`src/rtl/nibble_serial_adder.sv`:
```
// -----------------------------------------------------------------------------
// nibble_serial_adder
//
// Multi-cycle WIDTH-bit adder built around a single four_bit_full_adder.
// Operands are accepted over a valid/ready handshake. The 4-bit adder then
// processes one nibble per cycle, least significant nibble first, and the
// carry is registered between nibbles. The assembled result is offered
// downstream over a second valid/ready handshake.
//
// Optional feature: define NIBBLE_SERIAL_ADDER_OVF_EN to add the 'ovf' output.
// 'ovf' is the two's-complement signed overflow of the add.
//
// Ports:
//   clk       in   rising-edge clock
//   rst       in   asynchronous active-high reset
//   in_valid  in   operands valid
//   in_ready  out  block can accept operands (registered, high only in IDLE)
//   a, b      in   WIDTH-bit operands
//   cin       in   carry into nibble 0
//   out_valid out  result valid (registered, high only in DONE)
//   out_ready in   downstream accepts result
//   sum       out  a+b+cin mod 2^WIDTH
//   cout      out  carry out of the MSB
//   ovf       out  signed overflow (only with NIBBLE_SERIAL_ADDER_OVF_EN)
//   busy      out  high while nibbles are being added
// -----------------------------------------------------------------------------

// Plain 4-bit adder with carry in/out; the only combinational datapath.
module four_bit_full_adder (
  input  logic [3:0] i_a,
  input  logic [3:0] i_b,
  input  logic       i_cin,
  output logic [3:0] o_sum,
  output logic       o_cout
);
  logic [4:0] w_full;

  assign w_full = {1'b0, i_a} + {1'b0, i_b} + {4'b0000, i_cin};
  assign o_sum  = w_full[3:0];
  assign o_cout = w_full[4];
endmodule

module nibble_serial_adder #(
  parameter int WIDTH = 16
) (
  input  logic             clk,
  input  logic             rst,
  input  logic             in_valid,
  output logic             in_ready,
  input  logic [WIDTH-1:0] a,
  input  logic [WIDTH-1:0] b,
  input  logic             cin,
  output logic             out_valid,
  input  logic             out_ready,
  output logic [WIDTH-1:0] sum,
  output logic             cout,
`ifdef NIBBLE_SERIAL_ADDER_OVF_EN
  output logic             ovf,
`endif
  output logic             busy
);

  localparam int NIB   = WIDTH / 4;
  localparam int IDX_W = (NIB > 1) ? $clog2(NIB) : 1;
  localparam logic [IDX_W-1:0] LAST_IDX  = IDX_W'(NIB - 1);
  localparam logic [WIDTH-1:0] NIB_MASK  = WIDTH'(4'hF);

  if (((WIDTH % 4) != 0) || (WIDTH < 4)) begin : g_width_chk
    $error("nibble_serial_adder: WIDTH must be a multiple of 4 and at least 4");
  end

  typedef enum logic [1:0] {
    S_IDLE = 2'b00,
    S_ADD  = 2'b01,
    S_DONE = 2'b10
  } state_t;

  state_t            r_state,    w_state_nxt;
  logic [IDX_W-1:0]  r_idx,      w_idx_nxt;
  logic              r_carry,    w_carry_nxt;
  logic [WIDTH-1:0]  r_a,        w_a_nxt;
  logic [WIDTH-1:0]  r_b,        w_b_nxt;
  logic [WIDTH-1:0]  r_sum,      w_sum_nxt;
  logic              r_cout,     w_cout_nxt;
  logic              r_in_ready, w_in_ready_nxt;
  logic              r_out_valid, w_out_valid_nxt;
  logic              r_busy,     w_busy_nxt;
`ifdef NIBBLE_SERIAL_ADDER_OVF_EN
  logic              r_ovf,      w_ovf_nxt;
  logic              w_msb_cin;
`endif

  logic [IDX_W+1:0]  w_shamt;
  logic [WIDTH-1:0]  w_a_sh;
  logic [WIDTH-1:0]  w_b_sh;
  logic [3:0]        w_a_nib;
  logic [3:0]        w_b_nib;
  logic [3:0]        w_add_sum;
  logic              w_add_cout;

  // Nibble selection: shift the operand registers down by 4*idx.
  assign w_shamt = {r_idx, 2'b00};
  assign w_a_sh  = r_a >> w_shamt;
  assign w_b_sh  = r_b >> w_shamt;
  assign w_a_nib = w_a_sh[3:0];
  assign w_b_nib = w_b_sh[3:0];

  four_bit_full_adder u_fa4 (
    .i_a    (w_a_nib),
    .i_b    (w_b_nib),
    .i_cin  (r_carry),
    .o_sum  (w_add_sum),
    .o_cout (w_add_cout)
  );

`ifdef NIBBLE_SERIAL_ADDER_OVF_EN
  // Recover the carry into bit 3 of the final nibble from that bit's sum.
  assign w_msb_cin = w_a_nib[3] ^ w_b_nib[3] ^ w_add_sum[3];
`endif

  // Next-state and next-output computation for the whole block.
  always_comb begin
    w_state_nxt = r_state;
    w_idx_nxt   = r_idx;
    w_carry_nxt = r_carry;
    w_a_nxt     = r_a;
    w_b_nxt     = r_b;
    w_sum_nxt   = r_sum;
    w_cout_nxt  = r_cout;
`ifdef NIBBLE_SERIAL_ADDER_OVF_EN
    w_ovf_nxt   = r_ovf;
`endif

    case (r_state)
      S_IDLE: begin
        if (in_valid && r_in_ready) begin
          w_a_nxt     = a;
          w_b_nxt     = b;
          w_carry_nxt = cin;
          w_idx_nxt   = {IDX_W{1'b0}};
          w_sum_nxt   = {WIDTH{1'b0}};
          w_state_nxt = S_ADD;
        end else begin
          w_state_nxt = S_IDLE;
        end
      end
      S_ADD: begin
        // Overwrite only the nibble currently being processed.
        w_sum_nxt   = (r_sum & ~(NIB_MASK << w_shamt)) |
                      (WIDTH'(w_add_sum) << w_shamt);
        w_carry_nxt = w_add_cout;
        if (r_idx == LAST_IDX) begin
          w_cout_nxt  = w_add_cout;
`ifdef NIBBLE_SERIAL_ADDER_OVF_EN
          w_ovf_nxt   = w_msb_cin ^ w_add_cout;
`endif
          w_state_nxt = S_DONE;
        end else begin
          w_idx_nxt   = r_idx + IDX_W'(1);
        end
      end
      S_DONE: begin
        if (out_ready) begin
          w_state_nxt = S_IDLE;
        end else begin
          w_state_nxt = S_DONE;
        end
      end
      default: begin
        w_state_nxt = S_IDLE;
      end
    endcase

    // Handshake/status outputs are registered copies of the next state.
    w_in_ready_nxt  = (w_state_nxt == S_IDLE);
    w_busy_nxt      = (w_state_nxt == S_ADD);
    w_out_valid_nxt = (w_state_nxt == S_DONE);
  end

  // State and datapath registers with asynchronous reset.
  always_ff @(posedge clk or posedge rst) begin
    if (rst) begin
      r_state     <= S_IDLE;
      r_idx       <= {IDX_W{1'b0}};
      r_carry     <= 1'b0;
      r_a         <= {WIDTH{1'b0}};
      r_b         <= {WIDTH{1'b0}};
      r_sum       <= {WIDTH{1'b0}};
      r_cout      <= 1'b0;
      r_in_ready  <= 1'b1;
      r_out_valid <= 1'b0;
      r_busy      <= 1'b0;
`ifdef NIBBLE_SERIAL_ADDER_OVF_EN
      r_ovf       <= 1'b0;
`endif
    end else begin
      r_state     <= w_state_nxt;
      r_idx       <= w_idx_nxt;
      r_carry     <= w_carry_nxt;
      r_a         <= w_a_nxt;
      r_b         <= w_b_nxt;
      r_sum       <= w_sum_nxt;
      r_cout      <= w_cout_nxt;
      r_in_ready  <= w_in_ready_nxt;
      r_out_valid <= w_out_valid_nxt;
      r_busy      <= w_busy_nxt;
`ifdef NIBBLE_SERIAL_ADDER_OVF_EN
      r_ovf       <= w_ovf_nxt;
`endif
    end
  end

  assign in_ready  = r_in_ready;
  assign out_valid = r_out_valid;
  assign sum       = r_sum;
  assign cout      = r_cout;
  assign busy      = r_busy;
`ifdef NIBBLE_SERIAL_ADDER_OVF_EN
  assign ovf       = r_ovf;
`endif

endmodule

```
`config.mk`:
```
export PLATFORM = ihp-sg13g2
export DESIGN_NAME = nibble_serial_adder
export DESIGN_NICKNAME = d
export VERILOG_FILES = /design/src/rtl/nibble_serial_adder.sv
export SDC_FILE = /design/constraint.sdc
export NUM_CORES = 1
export LEC_CHECK = 0
export BUFFER_PORTS_ARGS = -buffer_cell sg13g2_buf_4
export CAP_MARGIN = 10
export CORE_MARGIN = 35
export CORE_UTILIZATION = 40
export CTS_CLUSTER_DIAMETER = 40
export DETAILED_ROUTE_END_ITERATION = 10
export HOLD_SLACK_MARGIN = 0.05
export SETUP_SLACK_MARGIN = 0.2
export SLEW_MARGIN = 20
export SYNTH_ARGS = -nofsm -noshare
export SYNTH_HDL_FRONTEND = slang
export SYNTH_SLANG_ARGS = --single-unit
export TNS_END_PERCENT = 5
```
`constraint.sdc`:
```
create_clock -name clk -period 1.95 [get_ports clk]
set_clock_uncertainty 0.1 [all_clocks]
set_input_delay 0.39 -clock clk [delete_from_list [all_inputs] [get_ports clk]]
set_output_delay 0.39 -clock clk [all_outputs]
set_load 0.02 [all_outputs]
```
# == Word-level counts from Yosys, hierarchy flattened ==
# Cells that the tools add are included.
# classes
add_sub_neg,3
eq_ne,7
shift,4
n_mux,11
bitwise,3
n_reduce_logical,8
# ops
op,n
one-hot mux 16 bit (2 select lines),1
>> shifter 16 x 4 -> 4 bit,2
AND 16 bit,1
two-way mux 16 bit,1
inverter 16 bit,1
bitwise OR 16 bit,1
left shift 4 x 4 -> 16 bit,1
left shift 4 x 4 -> 16 bit (first input constant),1
two-way mux 2 bit,4
equality test 2 bit (second input constant),3
one-hot mux 2 bit (3 select lines),1
AND reduction 2 bit,3
adder 4 x 4 -> 5 bit,1
adder 5 x 1 -> 5 bit,1
equality test 2 x 1 -> 1 bit (second input constant),2
logical NOT 2 bit,2
!= test 2 bit (second input constant),2
one-hot mux 2 bit (2 select lines),1
AND reduction 3 bit,1
adder 2 x 1 -> 2 bit (second input constant),1
two-way mux 1 bit,2
one-hot mux 1 bit (2 select lines),1
nonzero test 2 bit,1
logical AND 1 bit,1
# totals
register_bits,57
input_bits,37
output_inout_bits,20
wordCells,46

# == Depth between registers and ports, before layout ==
# Gate-level depths: netlist of run 1.
# depth
word_depth,6
mapped_depth,9
mapped_depth_nobuf,5

# == Modules after synthesis ==
# Synthesis of run 1 repeated with hierarchy kept, for this count alone.
# hier_totals
cells_unflattened,201
area_unflattened_um2,4704.7
# by_module_without_submodules
mod,n_inst,cells_per_inst,area_each_um2,seq_area_each_um2
nibble_serial_adder,1,180,4461.6,2694.4
four_bit_full_adder,1,21,243.1,0.0

# == Worst setup path before layout of run 1 ==
# No wires, ideal clock.
# synth_path
path_kind,input port to flip-flop
from,input in_valid
to,register r_a[15]
setup_ns,0.122
arrival_time_ns,1.079
required_time_ns,1.728
path_slack_ns,0.649
cell_stages,4
n_path_buf,1
path_cell_list,nand2b_1 -> nor3_2 -> buf_1 -> mux2_1
# synth_between
elab_chain_len,2
# synth_lines
element,line,source
"start, declared",48,"input logic in_valid,"
logical AND 1 bit,136,if (in_valid && r_in_ready) begin
AND reduction 2 bit (no line),--,
"end signal, assigned",186,r_a <= {WIDTH{1'b0}};
"end signal, assigned",200,r_a <= w_a_nxt;
"end, declared",81,"logic [WIDTH-1:0] r_a, w_a_nxt;"
# Every way passes these cells.
# A chain may end at the register's enable or synchronous reset.

# == Worst setup path after layout of run 1 ==
# layout_path
from,register r_idx[0]
to,register r_sum[2] (netlist: sum[2])
# layout_between
elab_chain_len,6
word_cells_on_any_way,10
cone_classes,2 x add/sub; 4 x shift; 1 x mux; 3 x bitwise
# layout_lines
element,line,source
"start, declared",79,"logic [IDX_W-1:0] r_idx, w_idx_nxt;"
"start signal, assigned",184,r_idx <= {IDX_W{1'b0}};
"start signal, assigned",198,r_idx <= w_idx_nxt;
>> shifter 16 x 4 -> 4 bit (on tied branches),"103, 104",
adder 4 x 4 -> 5 bit,38,"assign w_full = {1'b0, i_a} + {1'b0, i_b} + {4'b0000, i_cin};"
adder 5 x 1 -> 5 bit,38,
left shift 4 x 4 -> 16 bit,150,(WIDTH'(w_add_sum) << w_shamt);
bitwise OR 16 bit (*),149,w_sum_nxt = (r_sum & ~(NIB_MASK << w_shamt)) |
one-hot mux 16 bit (2 select lines) (*),134,case (r_state)
"end signal, assigned",188,r_sum <= {WIDTH{1'b0}};
"end signal, assigned",202,r_sum <= w_sum_nxt;
"end, declared",83,"logic [WIDTH-1:0] r_sum, w_sum_nxt;"
# Mark *: on every way between the ends. The rest lies on a longest branch, timed or not.

==> results.md, run 1 <==
- GRT Total Usage: ~4.3%
- Final core occ: 49.2%
- GPL Wtd Cong: a little over 0.5
- Max-fanout violation count: 0
- Max-Cap Viols: 0
- Slew margin rel.: around 87%
- Layout net count: 369
- First-pass GRT wire length: 16.0 mm
- Crit Path Class: reg -> reg
- Synth unique cells: 30
- Hold path depth: 2
- Number of diodes: 0
- Clk root buf: buf_4
- Crit-path cells: mux4_1 > xnor2_1 > buf_1 > or4_1 > nand3_1
- Starting Density: just over 40%
- RR Endpoint: sum[2]
- Routed Wire Length: 10.7 mm
- GRT overflow: 0
- Worst-path maximum fanout: 8
- HP Start: sum[1]
- Worst Hold End: sum[1]
- CP max-delay cell: dfrbpq_1
- Average cell area after synthesis: ~20 sq um
- Post-synthesis sequential element count: 55
- CTS tree: done
- Share of cells above drive strength 1: approximately 22%
- Post-Syn Area: 5160 sq um
- Crit end category: flop
- Via count of the first global-routing pass: approximately 2200
- Area Overhead vs Synth: 18.5%
- Vias/cell: between 6 and 7
- Number of I/O port buffers: 56
- Minimum clock period: 1.63 ns
- RSZ-0062 raised after global routing: no
- Hold crit path type: reg -> reg
- Clock slew at reported path FFs: 0.05 ns
- Dpl hpwl: approximately 8.8 mm
- R2r startpoint: r_idx[0]
- Initial DRT Pass Iterations: 4
- Drt drc: 0
- Count of final hold-check violations: 0
- Data required time of the worst path: approximately 2.0 ns
- Post-Synthesis Cells: 252
- Final period utilization: between 80% and 90%
- Fillers: 717
- Fin Setup TNS: 0 ns
- Postcts setup bufs: 0
- Chip width: roughly 180 um
- R2R setup slack: between 0.3 and 0.4 ns
- Boundary Pins: 57
- Worst setup SP type: flop
- Fin. max-slew vios: 0
- Vias: around 2100
- Top FF cell, synth: dfrbpq_1
- CP arrival: between 1.5 and 2 ns
- Syn_nets: 289
- Sinks on Clock Net: 55
- Worst skew pair latency: about 0.24 ns
- Largest net degree at the start of global routing: 9
- Core box area: 12400 sq um
- Routed Antenna Nets: 0
- Slew @ Worst Pin: ~0.33 ns
- Iter 0 DRT Violations: between 80 and 90
- Die H: 184 um
- CTS HTree Levels: 3
- Clk buf depth: 2
- Cts bufs inserted: 9
- Slowest stage delay, CP: 0.39 ns
- Hold_ws: 0.192 ns
- Critical path startpoint: r_idx[0]
- # setup viols final: 0
- Hold-fix buffers, CTS: 0
- Resize count post-CTS: 0
- Avg WL per Cell: roughly 32 um
- Number of tap cells inserted: 0
- Ys Warns: 1
- Row count: 29
- Post-synthesis sequential area ratio: between 50% and 60%
- FMAX: 614 MHz
- R2R depth: 5
- Status: completed
- Antenna violations before repair: 0
- Die ar.: 33700 sq um
-- stage by stage --
stage / std cells / setup WS [ns] / instance area, sq um
finish: 331 / 0.322 / 6110
floorplan: 252 / 0.289 / 5160
global placement: 320 / 0.398 / 5970
CTS: 331 / 0.337 / 6110
global route: 331 / 0.211 / 6110
detailed placement: 321 / 0.350 / 5970
-- layout by cell type (no fill, tap or decap) --
cell / n
buf_8: 1
a21o_1: 6
nor3_2: 2
and2_1: 5
nor2b_1: 5
a22oi_1: 12
nor3_1: 5
xnor2_1: 4
buf_4: 65
a21oi_2: 1
mux2_1: 34
nand2b_1: 5
buf_2: 3
buf_1: 22
nor4_1: 5
or3_1: 4
nand4_1: 1
nor2_1: 16
nand2b_2: 1
mux4_1: 8
or4_1: 4
nand2_1: 13
xor2_1: 2
o21ai_1: 14
a21oi_1: 2
nand3_1: 15
or2_1: 2
inv_1: 17
dfrbpq_1: 55
nand3b_1: 2
-- how the worst max path moves through the flow --
stage                         end  slack (ns)  cells past startpoint
after global placement    r_a[12]        0.40                      6
after CTS                 sum[10]        0.34                      6
after global routing       sum[2]        0.21                      5
after detailed placement   r_b[1]        0.35                      7
after floorplan              cout        0.29                      1
final                      sum[2]        0.32                      5
-- worst max-delay path, delay by kind of cell, from the launching register on --
family | cells | cell delay, ns
xor+xnor | 1 | 0.29
buf+inv | 1 | 0.19
mux | 1 | 0.36
simple gates | 2 | 0.17
flops | 1 | 0.39
-- flip-flops by register name, indices dropped and copies added (netlist names) --
register and count:
in_ready 1, r_a 16, r_idx 2, r_state 1, r_carry 1, r_b 16
out_valid 1, cout 1, sum 16
-- cells by family (layout without fill, tap and decap cells) --
group	after synthesis	in the layout	synth area share, %
and+or+nand+nor	85	85	15.4
DFF	55	55	52.3
buffers and inverters	29	108	5.70
xor gates and xnor gates	6	6	1.69
AOI/OAI and AO/OA	35	35	7.10
muxes	42	42	17.9
-- layer usage --
metal / wire length (um) / share of wire [%] / GRT usage [%]
Metal3: 5440 / 51 / 7.93
Metal4: 388 / 3.6 / 0
Metal2: 4860 / 45 / 9.45
Metal5: 0 / 0 / 0
-- synthesized netlist by cell type (4+ instances only) --
cell | n | area (sq um)
dfrbpq_1 | 55 | 2690
mux2_1 | 34 | 617
inv_1 | 16 | 87.1
nor2_1 | 16 | 116
nand3_1 | 15 | 136
o21ai_1 | 14 | 127
nand2_1 | 13 | 94.3
a22oi_1 | 12 | 130
mux4_1 | 8 | 305
buf_1 | 7 | 50.8
a21o_1 | 6 | 76.2
and2_1 | 5 | 45.4
nand2b_1 | 5 | 45.4
nor2b_1 | 5 | 45.4
nor3_1 | 5 | 45.4
nor4_1 | 5 | 54.4
or3_1 | 4 | 50.8
or4_1 | 4 | 58.1
xnor2_1 | 4 | 58.1
-- cell type report --
| type | instances | area [sq um] | area share (%) |
|---|---|---|---|
| Clock buffer | 9 | 131 | 2.14 |
| Clock inverter | 1 | 5.44 | 0.0891 |
| Inverter | 16 | 87.1 | 1.43 |
| Multi-Input combinational cell | 168 | 2170 | 35.5 |
| Sequential cell | 55 | 2690 | 44.1 |
| Timing Repair Buffer | 82 | 1020 | 16.8 |
Power of run 1 is left out: the tool's default activity adds up to more than one toggle a clock period on the data nets, which glitch-free logic cannot reach.
==> inputs of run 2 (changes only) <==
==> constraint.sdc (replaced) <==
create_clock -name clk -period 1.7 [get_ports clk]
set_clock_uncertainty 0.1 [all_clocks]
set_input_delay 0.34 -clock clk [delete_from_list [all_inputs] [get_ports clk]]
set_output_delay 0.34 -clock clk [all_outputs]
set_load 0.02 [all_outputs]
==> run 2 against run 1 <==
Net effect:
- sequential share of layout area decreased by 0.46 points
- first-iteration DRC count is 7.1% lower
- utilization increased by 0.58 points
- final area is 1.2% higher
- critical path type unchanged
- register-to-register slack lost 0.05 ns
==> results.md, run 2 (synthesis results as in run 1) <==
- Drt drc: 0 (unchanged)
- Status: completed (unchanged)
- Sinks on Clock Net: 55 (unchanged)
- Max-Cap Viols: 0 (unchanged)
- Data required time of the worst path: 1.71 ns (was 1.97 ns)
- Crit end category: flop (unchanged)
- Die ar.: 33700 sq um (unchanged)
- Layout net count: 372 (was 369)
- Max-fanout violation count: 0 (unchanged)
- Final core occ: 49.8% (was 49.2%)
- Clk buf depth: 2 (unchanged)
- Final period utilization: 84.3% (was 83.5%)
- Hold-fix buffers, CTS: 0 (unchanged)
- Routed Metal4 length: 199 um (was 388 um)
- Worst setup SP type: flop (unchanged)
- Dpl hpwl: 8.56 mm (was 8.84 mm)
- R2r startpoint: r_idx[0] (unchanged)
- RR Endpoint: sum[6] (was sum[2])
- CTS tree: done (unchanged)
- Fillers: 692 (was 717)
- CP endpoint: sum[6] (was sum[2])
- Number of tap cells inserted: 0 (unchanged)
- Commonest non-fill, non-tap cell in the layout: buf_4 (unchanged)
- Top sig layer: Metal4 (unchanged)
- HP Start: a[11] (was sum[1])
- Initial DRT Pass Iterations: 4 (unchanged)
- Crit Path Class: reg -> reg (unchanged)
- Number of I/O port buffers: 56 (unchanged)
- Register area: 2700 sq um (was 2690 sq um)
- Footprint of the multi-input gates: 2170 sq um (unchanged)
- # setup viols final: 0 (unchanged)
- Non-Filler Instances: 334 (was 331)
- FMAX: 698 MHz (was 614 MHz)
- Wire length on Metal2: 4.61 mm (was 4.86 mm)
- R2R depth: 7 (was 5)
- Row count: 29 (unchanged)
- Starting Density: 41.5% (unchanged)
- GPL Wtd Cong: 0.517 (was 0.514)
- Count of final hold-check violations: 0 (unchanged)
- Clk root buf: buf_4 (unchanged)
- Final instance area: 6180 sq um (was 6110 sq um)
- CTS HTree Levels: 3 (unchanged)
- GRT Total Usage: 4.18% (was 4.32%)
- Cells after DPL: 323 (was 321)
- DP Area: 6010 sq um (was 5970 sq um)
- Antenna violations before repair: 0 (unchanged)
- R2R setup slack: 0.27 ns (was 0.32 ns)
- Routed Wire Length: 10.4 mm (was 10.7 mm)
- Iter 0 DRT Violations: 78 (was 84)
- Minimum clock period: 1.43 ns (was 1.63 ns)
- Worst skew pair latency: 0.23 ns (was 0.24 ns)
- Fin Setup TNS: 0 ns (unchanged)
- Die H: 184 um (unchanged)
- Share of cells above drive strength 1: 24.6% (was 22.1%)
- CP arrival: 1.45 ns (was 1.65 ns)
- Commonest non-fill, non-tap cells in the layout: buf_4 (66), dfrbpq_1 (53), mux2_1 (34) (was buf_4 (65), dfrbpq_1 (55), mux2_1 (34))
- Vias: 2111 (was 2113)
- Boundary Pins: 57 (unchanged)
- Fin. max-slew vios: 0 (unchanged)
- Vias/cell: 6.32 (was 6.38)
- Chip width: 184 um (unchanged)
- Slew @ Worst Pin: 0.352 ns (was 0.328 ns)
- GRT overflow: 0 (unchanged)
- Hold crit path type: in -> reg (was reg -> reg)
- Via count of the first global-routing pass: 2286 (was 2193)
- Critical path startpoint: r_idx[0] (unchanged)
- Routed Antenna Nets: 0 (unchanged)
- Worst-path maximum fanout: 7 (was 8)
- Cts bufs inserted: 9 (unchanged)
- Routed wl Metal3: 5.59 mm (was 5.44 mm)
- RSZ-0062 raised after global routing: yes (was no)
- Clock slew at reported path FFs: 0.05 ns (about the same)
- Slew margin rel.: 86.0% (was 86.9%)
- Area Overhead vs Synth: 19.9% (was 18.5%)
- Avg WL per Cell: 31.1 um (was 32.3 um)
- Core box area: 12400 sq um (unchanged)
- Number of diodes: 0 (unchanged)
- Largest net degree at the start of global routing: 9 (unchanged)
- First-pass GRT wire length: 15.5 mm (was 16.0 mm)
[run 2: stage by stage]
stage	worst slack, ns	hold slack [ns]
floorplan	0.440	0.199
global placement	0.140	0.179
detailed placement	0.0979	0.183
CTS	0.220	0.178
global route	0.171	0.160
finish	0.267	0.192
[run 2: repair_timing]
action,in CTS,in global routing
gates resized for setup,2,3
cloned,0,0
setup buffers,1,0
endpoints found under the setup margin,11,10
[run 2: worst min-delay path by stage]
stage,to,slack [ns],cells after the start
finish,r_a[11],0.19,2
global route,r_a[6],0.16,2
CTS,r_a[4],0.18,2
detailed placement,sum[1],0.18,2
global placement,sum[1],0.18,2
floorplan,r_a[10],0.20,1
[run 2: cell type report]
cell class | instances | share of cell area, %
timing repair buffer | 85 | 17.6
multi-input combinational | 168 | 35.1
clock inverter | 1 | 0.0881
clock buffer | 9 | 2.11
inverter | 16 | 1.44
sequential | 55 | 43.6
[run 2: routing by layer]
| layer | vias up | GRT usage, % |
|---|---|---|
| Metal1 | 1116 | - |
| Metal2 | 956 | 8.62 |
| Metal3 | 39 | 8.09 |
| Metal4 | 0 | 0 |
| Metal5 | - | 0 |
[run 2: worst max-delay path, stage by stage, from the launching register on]
cell and delay (ns):
dfrbpq_2 0.27, buf_2 0.16, buf_1 0.16, nor2b_1 0.17, nand2_1 0.08, a21o_1 0.18
a22oi_1 0.11, nand3_1 0.09
Power of run 2 is left out for the same reason.
